**config.mk**
```make
export PLATFORM = asap7
export DESIGN_NAME = frequency_counter_gen2
export DESIGN_NICKNAME = d
export VERILOG_FILES = /design/src/rtl/frequency_counter_gen2.sv
export SDC_FILE = /design/constraint.sdc
export NUM_CORES = 1
export LEC_CHECK = 0
export BUFFER_PORTS_ARGS = -buffer_cell BUFx2_ASAP7_75t_R
export CAP_MARGIN = 20
export CELL_PAD_IN_SITES_DETAIL_PLACEMENT = 2
export CELL_PAD_IN_SITES_GLOBAL_PLACEMENT = 2
export CORE_ASPECT_RATIO = 1.25
export CORE_MARGIN = 0.75
export CORE_UTILIZATION = 37
export CORNER = BC
export CTS_CLUSTER_DIAMETER = 30
export DETAILED_ROUTE_END_ITERATION = 10
export PLACE_DENSITY = 0.77
export REMOVE_ABC_BUFFERS = 1
export SLEW_MARGIN = 20
export SYNTH_ARGS = -nofsm -noshare
export SYNTH_HDL_FRONTEND = slang
export SYNTH_SLANG_ARGS = --single-unit
```
**constraint.sdc**
```tcl
# times in ps, capacitances in fF
create_clock -name clk -period 260 [get_ports clk]
set_clock_uncertainty 10 [all_clocks]
set_input_delay 78 -clock clk [delete_from_list [all_inputs] [get_ports clk]]
set_output_delay 78 -clock clk [all_outputs]
set_load 3 [all_outputs]
```
**src/rtl/frequency_counter_gen2.sv**
```systemverilog
// Gated BCD frequency counter with multiplexed 7-seg display; define FREQ_COUNTER_DEBUG_EN to expose FSM state/edge.
// Latency: edges counted SYNC_STAGES+1 clocks after sampling; display updates on the clock ending LATCH.
// Backpressure: none; ena low freezes FSM, counters and mux while the synchroniser keeps running.
module frequency_counter_gen2 #(
   parameter int DIGITS      = 2,
   parameter int PERIOD_W    = 12,
   parameter int PERIOD_RST  = 1000,
   parameter int SYNC_STAGES = 2,
   parameter int MUX_DIV_W   = 8
) (
   input  logic                clk,
   input  logic                rst_n,
   input  logic                ena,
   input  logic                signal,
   input  logic [PERIOD_W-1:0] period,
   input  logic                load_period,
   output logic [6:0]          seg,
   output logic [DIGITS-1:0]   digit_sel,
   output logic                overflow,
   output logic [1:0]          dbg_state,
   output logic                dbg_edge
);
   typedef enum logic [1:0] {IDLE = 2'd0, GATE = 2'd1, LATCH = 2'd2} state_t;
   localparam int BCD_W = 4 * DIGITS;

   state_t               state_q, state_d;
   logic [SYNC_STAGES-1:0] sync_q;
   logic                 sync_prev, edge_pulse;
   logic [PERIOD_W-1:0]  period_reg, window_q;
   logic                 window_end;
   logic [BCD_W-1:0]     count_q, count_inc, display_reg;
   logic                 all_nines, ovf_flag;
   logic [MUX_DIV_W-1:0] mux_cnt;
   logic [1:0]           dig_idx;
   logic [3:0]           sel_bcd;

   // Synchroniser and compare flop run regardless of ena so no edge is half-seen on resume.
   always_ff @(posedge clk or negedge rst_n) begin
      if (!rst_n) begin
         sync_q     <= '0;
         sync_prev  <= 1'b0;
         edge_pulse <= 1'b0;
      end else begin
         sync_q     <= {sync_q[SYNC_STAGES-2:0], signal};
         sync_prev  <= sync_q[SYNC_STAGES-1];
         edge_pulse <= sync_q[SYNC_STAGES-1] & ~sync_prev;
      end
   end

   always_comb begin : bcd_inc
      logic carry;
      carry     = 1'b1;
      all_nines = 1'b1;
      count_inc = count_q;
      for (int i = 0; i < DIGITS; i++) begin
         if (count_q[4*i +: 4] != 4'd9) all_nines = 1'b0;
         if (carry) begin
            if (count_q[4*i +: 4] == 4'd9) begin
               count_inc[4*i +: 4] = 4'd0;
            end else begin
               count_inc[4*i +: 4] = count_q[4*i +: 4] + 4'd1;
               carry = 1'b0;
            end
         end
      end
   end

   assign window_end = (window_q == period_reg - PERIOD_W'(2));

   always_ff @(posedge clk or negedge rst_n) begin
      if (!rst_n) state_q <= GATE;
      else        state_q <= state_d;
   end

   always_comb begin
      state_d = state_q;
      if (ena) begin
         if (load_period) begin
            state_d = (period >= PERIOD_W'(2)) ? GATE : IDLE;
         end else begin
            case (state_q)
               IDLE:    state_d = IDLE;
               GATE:    if (window_end) state_d = LATCH;
               LATCH:   state_d = GATE;
               default: state_d = GATE;
            endcase
         end
      end
   end

   always_ff @(posedge clk or negedge rst_n) begin
      if (!rst_n) begin
         period_reg  <= PERIOD_W'(PERIOD_RST);
         window_q    <= '0;
         count_q     <= '0;
         ovf_flag    <= 1'b0;
         display_reg <= '0;
         overflow    <= 1'b0;
      end else if (ena) begin
         if (load_period) begin
            period_reg <= period;
            window_q   <= '0;
            count_q    <= '0;
            ovf_flag   <= 1'b0;
         end else if (state_q == GATE) begin
            window_q <= window_q + PERIOD_W'(1);
            if (edge_pulse) begin
               if (all_nines) ovf_flag <= 1'b1;
               else           count_q  <= count_inc;
            end
         end else if (state_q == LATCH) begin
            display_reg <= count_q;
            overflow    <= ovf_flag;
            // An edge landing in LATCH opens the next window's count.
            count_q     <= {{(BCD_W-1){1'b0}}, edge_pulse};
            ovf_flag    <= 1'b0;
            window_q    <= '0;
         end else if (state_q != IDLE) begin
            window_q <= '0;
         end
      end
   end

   always_ff @(posedge clk or negedge rst_n) begin
      if (!rst_n) begin
         mux_cnt <= '0;
         dig_idx <= 2'd0;
      end else if (ena) begin
         mux_cnt <= mux_cnt + MUX_DIV_W'(1);
         if (&mux_cnt) dig_idx <= (dig_idx == 2'(DIGITS-1)) ? 2'd0 : dig_idx + 2'd1;
      end
   end

   always_comb begin
      digit_sel = '0;
      sel_bcd   = 4'd0;
      for (int i = 0; i < DIGITS; i++) begin
         if (dig_idx == 2'(i)) begin
            digit_sel[i] = 1'b1;
            sel_bcd      = display_reg[4*i +: 4];
         end
      end
   end

   always_comb begin
      case (sel_bcd)
         4'd0:    seg = 7'h3F;
         4'd1:    seg = 7'h06;
         4'd2:    seg = 7'h5B;
         4'd3:    seg = 7'h4F;
         4'd4:    seg = 7'h66;
         4'd5:    seg = 7'h6D;
         4'd6:    seg = 7'h7D;
         4'd7:    seg = 7'h07;
         4'd8:    seg = 7'h7F;
         4'd9:    seg = 7'h6F;
         default: seg = 7'h00;
      endcase
      if (overflow) seg = 7'h40;
   end

`ifdef FREQ_COUNTER_DEBUG_EN
   assign dbg_state = state_q;
   assign dbg_edge  = edge_pulse;
`else
   assign dbg_state = 2'b00;
   assign dbg_edge  = 1'b0;
`endif

endmodule

```
==> run metrics, run 1 <==
post-DP HPWL=730.3 um; Port Buf Inserts=26; die span in y=approximately 14 um; Max Root-Sink Buffers=2; critical path required time=roughly 170 ps; CTS tree=done; I/O pins=30; Fillers=roughly 830; status=finished with violations; placed cell count=515; synthesized instance count=between 300 and 400; Worst Hold Depth=1; commonest non-fill, non-tap cells in the layout=58 x DFFASRHQNx1, 58 x TIEHIx1, 27 x INVx1; register area=21.99 um^2; post-layout util=~45%; peak supply drop=8.387 mV; M2 WL=~350 um; final net count=450; wire length per cell=~1.8 um; Via density=between 6 and 7; minimum clock period=between 300 and 400 ps; Critical Path Source Type=flip-flop; register bit count reported by yosys=58; CTS Buf Count=9; clock latency on the worst-skew pair=46 ps; drt total wl=between 900 and 1000 um; H-tree depth=3; Final Hold Vio Count=0; synthesized area per cell=around 0.15 um^2; FMAX=approximately 3.1 GHz; Detailed Routing Iterations Pass 1=2; multi-input combinational cell area=roughly 24 um^2; first-pass GRT wire length=1576 um; clk root buf=BUFx4; WL M4=37 um; hold buffers post-CTS=0; crit-path max FO=9; gp weighted congestion=roughly 0.53; crit path capture type=output pin; DP Worst Slack=-13.28 ps; Yosys Warn Count=1; Clock Sinks=between 50 and 60; Unique masters post-synth=31; relative slew slack=around 62%; worst-margin pin slew=120.8 ps; # setup viols final=7; Routed Antenna Nets=0; die width=between 10 and 15 um; total power=approximately 1300 uW; pwr/cell area=roughly 21000 nW/um^2; Routed M3 length=between 500 and 600 um; WS Path Type=flip-flop to output pin; Area Growth Syn to Fin=20.34%; Arr. time, crit path=roughly 230 ps; Rows=47; Final Cycle Share=123.0%; core area=approximately 130 um^2; violated checks=setup timing; max cap viols=0; DRC viols=0; vias in the first global route=between 3000 and 4000; total grt overflow=0; reg2reg path depth=6; post-route setup slack=-59.87 ps; fin. max-slew vios=0; GRT Resource Usage Total=7.212%; drt first-iter violations=55; total number of vias=3271; die area=about 170 um^2; share of cells above drive strength 1=33.87%; synthesized cell area=48.81 um^2; highest routed layer=M5; Leakage=roughly 0.03 uW; hold crit path type=input pin to flip-flop; sequential cell area fraction in the yosys report=between 40% and 50%; non-filler instance count after layout=531; Clock transition at path regs=15 ps; antenna cells=0; largest net degree at the start of global routing=32; RSZ-0062 raised after global routing=yes; starting density of the core=a little under two fifths
layout make-up:
class                   instances  area share (%)
flip-flops and latches         58           37.43
inverters                      28           2.135
repair buffers                 51           7.645
well taps                      94           4.666
clock buffers                  14           2.904
clock inverters                 1          0.1241
tie cells                      61           4.542
multi-input cells             224           40.56
synth_stat cells, drive strengths merged:
cell	instances	area share, %
AOI21	3	0.72
NOR2	15	2.7
AND2	16	2.9
XOR2	15	4.9
BUF	22	3.4
NAND3	2	0.66
AND3	16	2.9
NAND2	21	3.8
OA21	20	4.2
OR5	6	1.4
TIEHI	1	0.090
TIELO	1	0.090
OA211	6	1.4
INV	28	2.6
AO21	26	4.7
AO32	4	0.96
DFFASRHQN	58	45
AND5	3	0.72
AND4	6	1.3
OR4	8	1.7
XNOR2	14	4.6
NOR3	1	0.33
OR2	8	1.4
OAI22	2	0.60
OR3	14	2.5
AO221	2	0.60
OAI21	14	3.3
AO22	2	0.54
timing repair:
| action | CTS | global route |
|---|---|---|
| pin swaps | 1 | 0 |
| setup buffers | 1 | 0 |
| endpoints found under the setup margin | 7 | 8 |
| gates resized for setup | 9 | 1 |
report_power, final:
group          total [uW]  switching (uW)  internal [uW]
clock network         281             119            162
logic                 572             247            325
registers             406            66.1            340
critical path: stages, from the launching register on:
cell and delay, ps:
DFFASRHQNx1 46, BUFx6f 19, NAND2x1 7, OA211x2 23
INVx1 9, OR4x1 27, OA21x2 13, OA211x2 26
BUFx6f 14
stage by stage:
step | hold slack (ps) | TNS, ps | cell area [um^2]
2_1_floorplan | 20.83 | -10.15 | 49.72
3_3_place_gp | 21.31 | -48.94 | 56.57
3_5_place_dp | 22.16 | -69.29 | 56.57
4_1_cts | 19.17 | -393.4 | 58.68
5_1_grt | 17.09 | -452.1 | 58.74
6_report | 20.03 | -383.1 | 58.74
metal layers:
metal	vias to the layer above	track usage, %
M5	0	1.802
M3	82	16.49
M6	0	0
M1	1278	-
M2	1892	14.06
M7	-	0
M4	19	2.354
path summary, 6_finish.rpt:
check / startpoint / to / slack [ps]
hold reg to reg: sync_q[0]$_DFF_PN0_ / sync_q[1]$_DFF_PN0_ / 22
hold / removal: signal / sync_q[0]$_DFF_PN0_ / 20
min in group asynchronous: rst_n / mux_cnt[7]$_DFFE_PN0P_ / 32
setup reg to reg: period_reg[4]$_DFFE_PN0P_ / state_q[0]$_DFFE_PN1P_ / 31
max in group asynchronous: rst_n / count_q[5]$_DFFE_PN0P_ / 140
setup / recovery: dig_idx[0]$_DFFE_PN0P_ / seg[3] / -60
kinds of logic (layout without fill, tap and decap cells):
| group | after synthesis | in the layout | share of synthesized area, % |
|---|---|---|---|
| compound gates | 79 | 79 | 17.03 |
| xor+xnor | 29 | 29 | 9.528 |
| buf+inv | 50 | 94 | 6.004 |
| flops | 58 | 58 | 45.04 |
| other cells | 2 | 61 | 0.1792 |
| simple gates | 116 | 116 | 22.22 |
Power figures use the tool's default switching activity.
==> inputs of run 2 (changes only) <==
--- a/config.mk
+++ b/config.mk
@@ -5,6 +5,7 @@
 export SDC_FILE = /design/constraint.sdc
 export NUM_CORES = 1
 export LEC_CHECK = 0
+export ABC_AREA = 1
 export BUFFER_PORTS_ARGS = -buffer_cell BUFx2_ASAP7_75t_R
 export CAP_MARGIN = 20
 export CELL_PAD_IN_SITES_DETAIL_PLACEMENT = 2
@@ -15,7 +16,7 @@
 export CORNER = BC
 export CTS_CLUSTER_DIAMETER = 30
 export DETAILED_ROUTE_END_ITERATION = 10
-export PLACE_DENSITY = 0.77
+export PLACE_DENSITY = 0.78
 export REMOVE_ABC_BUFFERS = 1
 export SLEW_MARGIN = 20
 export SYNTH_ARGS = -nofsm -noshare
==> constraint.sdc (replaced) <==
# times in ps, capacitances in fF
create_clock -name clk -period 260 [get_ports clk]
set_clock_uncertainty 10 [all_clocks]
set_input_delay 78 -clock clk [delete_from_list [all_inputs] [get_ports clk]]
set_output_delay 78 -clock clk [all_outputs]
set_load 0.5 [all_outputs]
==> run 2 against run 1 <==
  * Final area increased by 6.2%
  * The flow still finishes with violations (setup timing)
  * Clock power increased by 2%
  * Synthesized area increased by 5.9%
  * Die area increased by 5.2%
  * Global-route usage increased by 0.22 points
  * Synthesized cell count increased by 13%
  * Core utilization increased by 0.58 points
  * Critical endpoint is now seg[6]
  * Register-to-register slack about the same
  * Worst setup slack improved by 2.4 ps
==> run metrics, run 2 <==
register bit count reported by yosys=58 (unchanged); launching point of the worst reg2reg path=period_reg[4]$_DFFE_PN0P_; Final Cycle Share=122.1% (-0.91 points); placed cell count=573 (+11%); peak supply drop=4.886 mV (-42%); vias in the first global route=3611 (+5.4%); die area=177.6 um^2 (+5.2%); status=finished with violations; gp weighted congestion=0.5435 (+2.5%); share of cells above drive strength 1=28.02% (-5.8 points); worst-margin pin slew=95.82 ps (-24.97 ps); H-tree depth=3 (unchanged); Adder-Cell Fraction of Synth Area=0% (unchanged); CTS tree=done; first-pass GRT wire length=1679 um (+6.5%); I/O pins=30 (unchanged); Clock Sinks=58 (unchanged); DRC viols=0 (unchanged); sequential cell area fraction in the yosys report=42.53% (-2.5 points); Routed Antenna Nets=0 (unchanged); synthesized area per cell=0.1364 um^2 (-6.7%); CP Cell Sequence=INVx1, NOR2x1, INVx2, OA22x2, INVx2, AO21x1, INVx1, OR3x1, AO21x1, BUFx3; relative slew slack=70.06% (+7.8 points); Area Growth Syn to Fin=20.61%; hold_ws=19.16 ps (-0.8671 ps); largest family of logic cells by synthesized area=simple AND/OR/NAND/NOR gates; total number of vias=3428 (+4.8%); total grt overflow=0 (unchanged); WHS Endpoint=sync_q[0]$_DFF_PN0_; asr flop ratio synth=100.0% (unchanged); post-place instance area=60.11 um^2 (+6.3%); post-synth top area cell=DFFASRHQNx1; post-DP HPWL=832.6 um (+14%); total power=1103 uW (-12%); core area=136.5 um^2 (+4.8%); Arr. time, crit path=230 ps (-2 ps); starting density of the core=37.88% (+0.39 points); crit path capture type=output pin; die width=12.07 um (+2.5%); antenna cells=0 (unchanged); post-layout util=45.69% (+0.58 points); drt first-iter violations=69 (+25%); Final Hold Vio Count=0 (unchanged); hold buffers post-CTS=0 (unchanged); violated checks=setup timing; Max Root-Sink Buffers=2 (unchanged); simple-gate share of the synthesized area=26.48% (+4.3 points); fin. max-slew vios=0 (unchanged); wire length per cell=1.740 um (-0.77%); Via density=5.791 (-6.0%); post-synthesis xor/xnor area fraction=6.881% (-2.6 points); Leakage=0.03175 uW (+7.9%); Clock transition at path regs=17 ps (+2 ps); post-route setup slack=-57.50 ps (+2.370 ps); worst-path cell with the longest stage delay=DFFASRHQNx1; compound-gate portion of the synthesized area=16.67% (-0.36 points); hold crit path type=input pin to flip-flop; largest net degree at the start of global routing=27 (-16%); die span in y=14.72 um (+2.6%); non-filler instance count after layout=592 (+11%); final net count=508 (+13%); clock latency on the worst-skew pair=47 ps (about the same); Yosys Warn Count=1 (unchanged); Area contributors post-synth=DFFASRHQNx1 43%, NOR2x1 8.0%, AO21x1 6.1%, NAND2x1 4.9%, INVx1 4.7%; synthesized instance count=379 (+13%); reg2reg path depth=11 (+5); Hold Path Origin=signal; # setup viols final=7 (unchanged); synth cell count leaders=58 x DFFASRHQNx1, 56 x INVx1, 47 x NOR2x1; RSZ-0062 raised after global routing=yes; drt total wl=1030 um (+11%); cell with the most instances after synthesis=DFFASRHQNx1; synthesized cell area=51.70 um^2 (+5.9%); Rows=48 (+2.1%); max cap viols=0 (unchanged); commonest non-fill, non-tap cells in the layout=58 x DFFASRHQNx1, 58 x TIEHIx1, 52 x INVx1; FMAX=3.150 GHz (+0.75%); Port Buf Inserts=26 (unchanged); GRT Resource Usage Total=7.428% (+0.22 points); Synth Flop Type=DFFASRHQNx1; Detailed Routing Iterations Pass 1=4 (+2); Yosys top cell area share=42.53% (-2.5 points); Critical Path Source Type=flip-flop; minimum clock period=317.5 ps (-2.370 ps); max incr delay on CP=44 ps (-3 ps); Worst R2R Setup Slack=30 ps (about the same); clk root buf=BUFx4; CTS Buf Count=9 (unchanged); crit-path max FO=6 (-3); WS Path Type=flip-flop to output pin; critical path required time=172 ps (about the same); Worst Hold Depth=1 (unchanged); CP Launch Point=dig_idx[1]$_DFFE_PN0P_; Unique masters post-synth=32 (+3.2%); pwr/cell area=17690 nW/um^2 (-17%); reg2reg end=state_q[1]$_DFFE_PN0P_; final instance area=62.36 um^2 (+6.2%)
## run 2: cell count changes in the layout (fill, tap and decap cells not counted), sizes merged, moves of 10 or more
cell	delta
NAND2	+12
NOR2	+35
INV	+35
OA21	-10
OR3	-13
AO21	+11
## run 2: kinds of logic (layout without fill, tap and decap cells)
logic type / Yosys count / count (layout)
simple gates: 142 / 142
other cells: 2 / 61
compound gates: 83 / 83
buf+inv: 72 / 130
flops: 58 / 58
xor+xnor: 22 / 22
## run 2: stage by stage
| step | setup WS [ps] | setup TNS, ps |
|---|---|---|
| CTS | -58.34 | -357.9 |
| floorplan | -0.4228 | -0.4228 |
| global route | -66.65 | -420.5 |
| global placement | -6.564 | -14.74 |
| detailed placement | -12.19 | -49.99 |
| finish | -57.50 | -359.2 |
## run 2: report_power, final
group / switching, uW / leakage [uW] / internal [uW] / total, uW
registers: 49.3 / 0.00653 / 326 / 375
clock network: 140 / 0.00145 / 146 / 286
logic: 217 / 0.0238 / 225 / 442
total: 407 / 0.0317 / 696 / 1100
## run 2: worst max-delay path by stage
stage / endpoint / slack, ps
global route: seg[6] / -67
global placement: seg[1] / -7
floorplan: seg[1] / -0.4
CTS: seg[6] / -58
detailed placement: seg[1] / -12
finish: seg[6] / -58
## run 2: cell type report
cell class / instances / area, um^2
tap: 96 / 2.799
tie: 61 / 2.668
timing repair buffer: 55 / 4.534
clock buffer: 11 / 1.385
fill: 904 / 74.11
clock inverter: 5 / 0.4228
multi-input combinational: 247 / 25.86
sequential: 58 / 21.99
inverter: 59 / 2.697
## run 2: metal layers
| layer | GRT usage [%] | routed length, um | vias to the layer above | share of wire, % |
|---|---|---|---|---|
| M1 | - | - | 1377 | - |
| M2 | 13.18 | 371 | 1946 | 36 |
| M3 | 18.08 | 601 | 77 | 58 |
| M4 | 1.798 | 28 | 28 | 2.7 |
| M5 | 2.639 | 29 | 0 | 2.8 |
| M6 | 0 | 0 | 0 | 0 |
| M7 | 0 | 0 | - | 0 |
## run 2: critical path, delay by kind of cell, from the launching register on
kind | cells | cell delay [ps]
AOI/OAI and AO/OA | 3 | 58
DFF | 1 | 44
buffers and inverters | 5 | 49
and+or+nand+nor | 2 | 32
## run 2: repair_timing
action | CTS | global route
setup buffers | 2 | 1
resized for setup | 9 | 3
setup endpoints to repair | 7 | 7
endpoints found under the hold margin | 0 | 0
pin swaps | 3 | 5
==> inputs of run 3 (changes only) <==
--- a/config.mk
+++ b/config.mk
@@ -18,6 +18,7 @@
 export DETAILED_ROUTE_END_ITERATION = 10
 export PLACE_DENSITY = 0.78
 export REMOVE_ABC_BUFFERS = 1
+export SKIP_CTS_REPAIR_TIMING = 1
 export SLEW_MARGIN = 20
 export SYNTH_ARGS = -nofsm -noshare
 export SYNTH_HDL_FRONTEND = slang
==> run 3 against run 2 <==
  * The flow still finishes with violations (setup timing)
  * Count of clock-buffer cells in the layout is the same
  * Maximum frequency grew 0.17%
  * Critical path depth is the same
  * First-iteration DRC count shrank 1.4%
  * Combinational power is essentially flat
  * Clock power is essentially flat
  * Core utilization shrank 0.075 points
  * Sequential power is essentially flat
  * Worst setup slack gained 0.53 ps
  * Largest power group unchanged
  * Highest routed layer unchanged
==> run metrics, run 3 (synthesized netlist as in run 2, its figures left out) <==
total number of vias=3425 (-0.088%); starting density of the core=37.88% (unchanged); fin. max-slew vios=0 (unchanged); reg2reg path depth=11 (unchanged); max cap viols=0 (unchanged); max incr delay on CP=44 ps (about the same); minimum clock period=317.0 ps (-0.5330 ps); die area=177.6 um^2 (unchanged); RSZ-0062 raised after global routing=yes; hold_ws=19.13 ps (-0.02650 ps); DRC viols=0 (unchanged); final net count=507 (-0.20%); Clock Sinks=58 (unchanged); peak supply drop=4.880 mV (-0.13%); worst-margin pin slew=95.81 ps (-0.001663 ps); Final Cycle Share=121.9% (-0.21 points); CTS Buf Count=9 (unchanged); pwr/cell area=17720 nW/um^2 (+0.18%); status=finished with violations; Max Root-Sink Buffers=2 (unchanged); crit-path max FO=6 (unchanged); Via density=5.795 (about the same); delay-heaviest family, CP=compound AO/OA/AOI/OAI gates; Leakage=0.03161 uW (-0.43%); clock latency on the worst-skew pair=47 ps (about the same); worst path buffer plus inverter count=5 (unchanged); share of cells above drive strength 1=27.88% (-0.15 points); total grt overflow=0 (unchanged); clk root buf=BUFx4; Critical Path Source Type=flip-flop; violated checks=setup timing; post-place instance area=60.11 um^2 (unchanged); M2 Use GR=13.05% (-0.13 points); Port Buf Inserts=26 (unchanged); gp weighted congestion=0.5435 (unchanged); Rows=48 (unchanged); CP Cell Sequence=INVx1, NOR2x1, INVx2, OA22x2, INVx2, AO21x1, INVx1, OR3x1, AO21x1, BUFx3; Arr. time, crit path=229 ps (about the same); Clock transition at path regs=17 ps (about the same); drt first-iter violations=68 (-1.4%); worst-path cell with the longest stage delay=DFFASRHQNx1; hold crit path type=input pin to flip-flop; I/O pins=30 (unchanged); commonest non-fill, non-tap cells in the layout=58 x DFFASRHQNx1, 58 x TIEHIx1, 52 x INVx1; number of cells on the critical path=10 (unchanged); critical path required time=172 ps (about the same); post-DP HPWL=832.6 um (unchanged); DP Worst Slack=-12.19 ps (unchanged); Routed Antenna Nets=0 (unchanged); final instance area=62.26 um^2 (-0.16%); grt M3 use=18.06% (about the same); H-tree depth=3 (unchanged); # setup viols final=7 (unchanged); first-pass GRT wire length=1673 um (-0.36%); global route hottest layer=M3; CTS tree=done; FMAX=3.155 GHz (+0.17%); crit path capture type=output pin; vias in the first global route=3601 (-0.28%); post-route setup slack=-56.97 ps (+0.5330 ps); GRT Resource Usage Total=7.400% (-0.028 points); die span in y=14.72 um (unchanged); largest net degree at the start of global routing=27 (unchanged); wire length per cell=1.741 um (about the same); die width=12.07 um (unchanged); drt total wl=1029 um (about the same); core area=136.5 um^2 (unchanged); WS Path Type=flip-flop to output pin; M4 global-route usage=1.798% (unchanged); Detailed Routing Iterations Pass 1=4 (unchanged); Area Growth Syn to Fin=20.42%; antenna cells=0 (unchanged); post-layout util=45.62% (-0.075 points); Worst Hold Depth=1 (unchanged); Final Hold Vio Count=0 (unchanged); relative slew slack=70.06% (about the same)
run 3: changes by cell type in the layout (fill, tap and decap cells not counted), sizes merged:
| cell | before | now |
|---|---|---|
| BUF | 66 | 65 |
run 3: final cells by class:
cell class / count / area (um^2)
tie: 61 / 2.668
tap: 96 / 2.799
fill: 905 / 74.21
clock buffer: 11 / 1.385
clock inverter: 5 / 0.4228
sequential: 58 / 21.99
timing repair buffer: 54 / 4.432
multi-input combinational: 247 / 25.86
inverter: 59 / 2.697
run 3: metrics by stage:
stage                     setup TNS [ps]  std cells  power [uW]
after detailed placement          -49.99        573       815.2
final                             -349.6        591        1103
after CTS                         -411.5        589        1099
after global routing              -410.8        591        1143
after global placement            -14.74        573       804.9
after floorplan                  -0.4228        425       701.1
run 3: worst paths after layout:
path                                                 from                    endpoint  slack, ps
worst max-delay path               dig_idx[1]$_DFFE_PN0P_                      seg[6]        -57
worst min-delay path                               signal         sync_q[0]$_DFF_PN0_         19
worst max register to register  period_reg[4]$_DFFE_PN0P_      state_q[1]$_DFFE_PN0P_         30
worst min register to register        sync_q[0]$_DFF_PN0_         sync_q[1]$_DFF_PN0_         20
max in group asynchronous                           rst_n  display_reg[2]$_DFFE_PN0P_        141
min in group asynchronous                           rst_n   period_reg[2]$_DFFE_PN0P_         33
run 3: power by group:
group          total, uW  internal [uW]  leakage [uW]  switching [uW]
clock network        287            146       0.00145             141
registers            375            326       0.00653            49.4
logic                442            224        0.0236             217
total               1100            695        0.0316             408
run 3: layer usage:
| metal | share of wire (%) | up-vias | wire [um] |
|---|---|---|---|
| M6 | 0 | 0 | 0 |
| M2 | 36 | 1941 | 369 |
| M1 | - | 1375 | - |
| M7 | 0 | - | 0 |
| M5 | 2.8 | 0 | 29 |
| M3 | 58 | 81 | 601 |
| M4 | 2.8 | 28 | 29 |
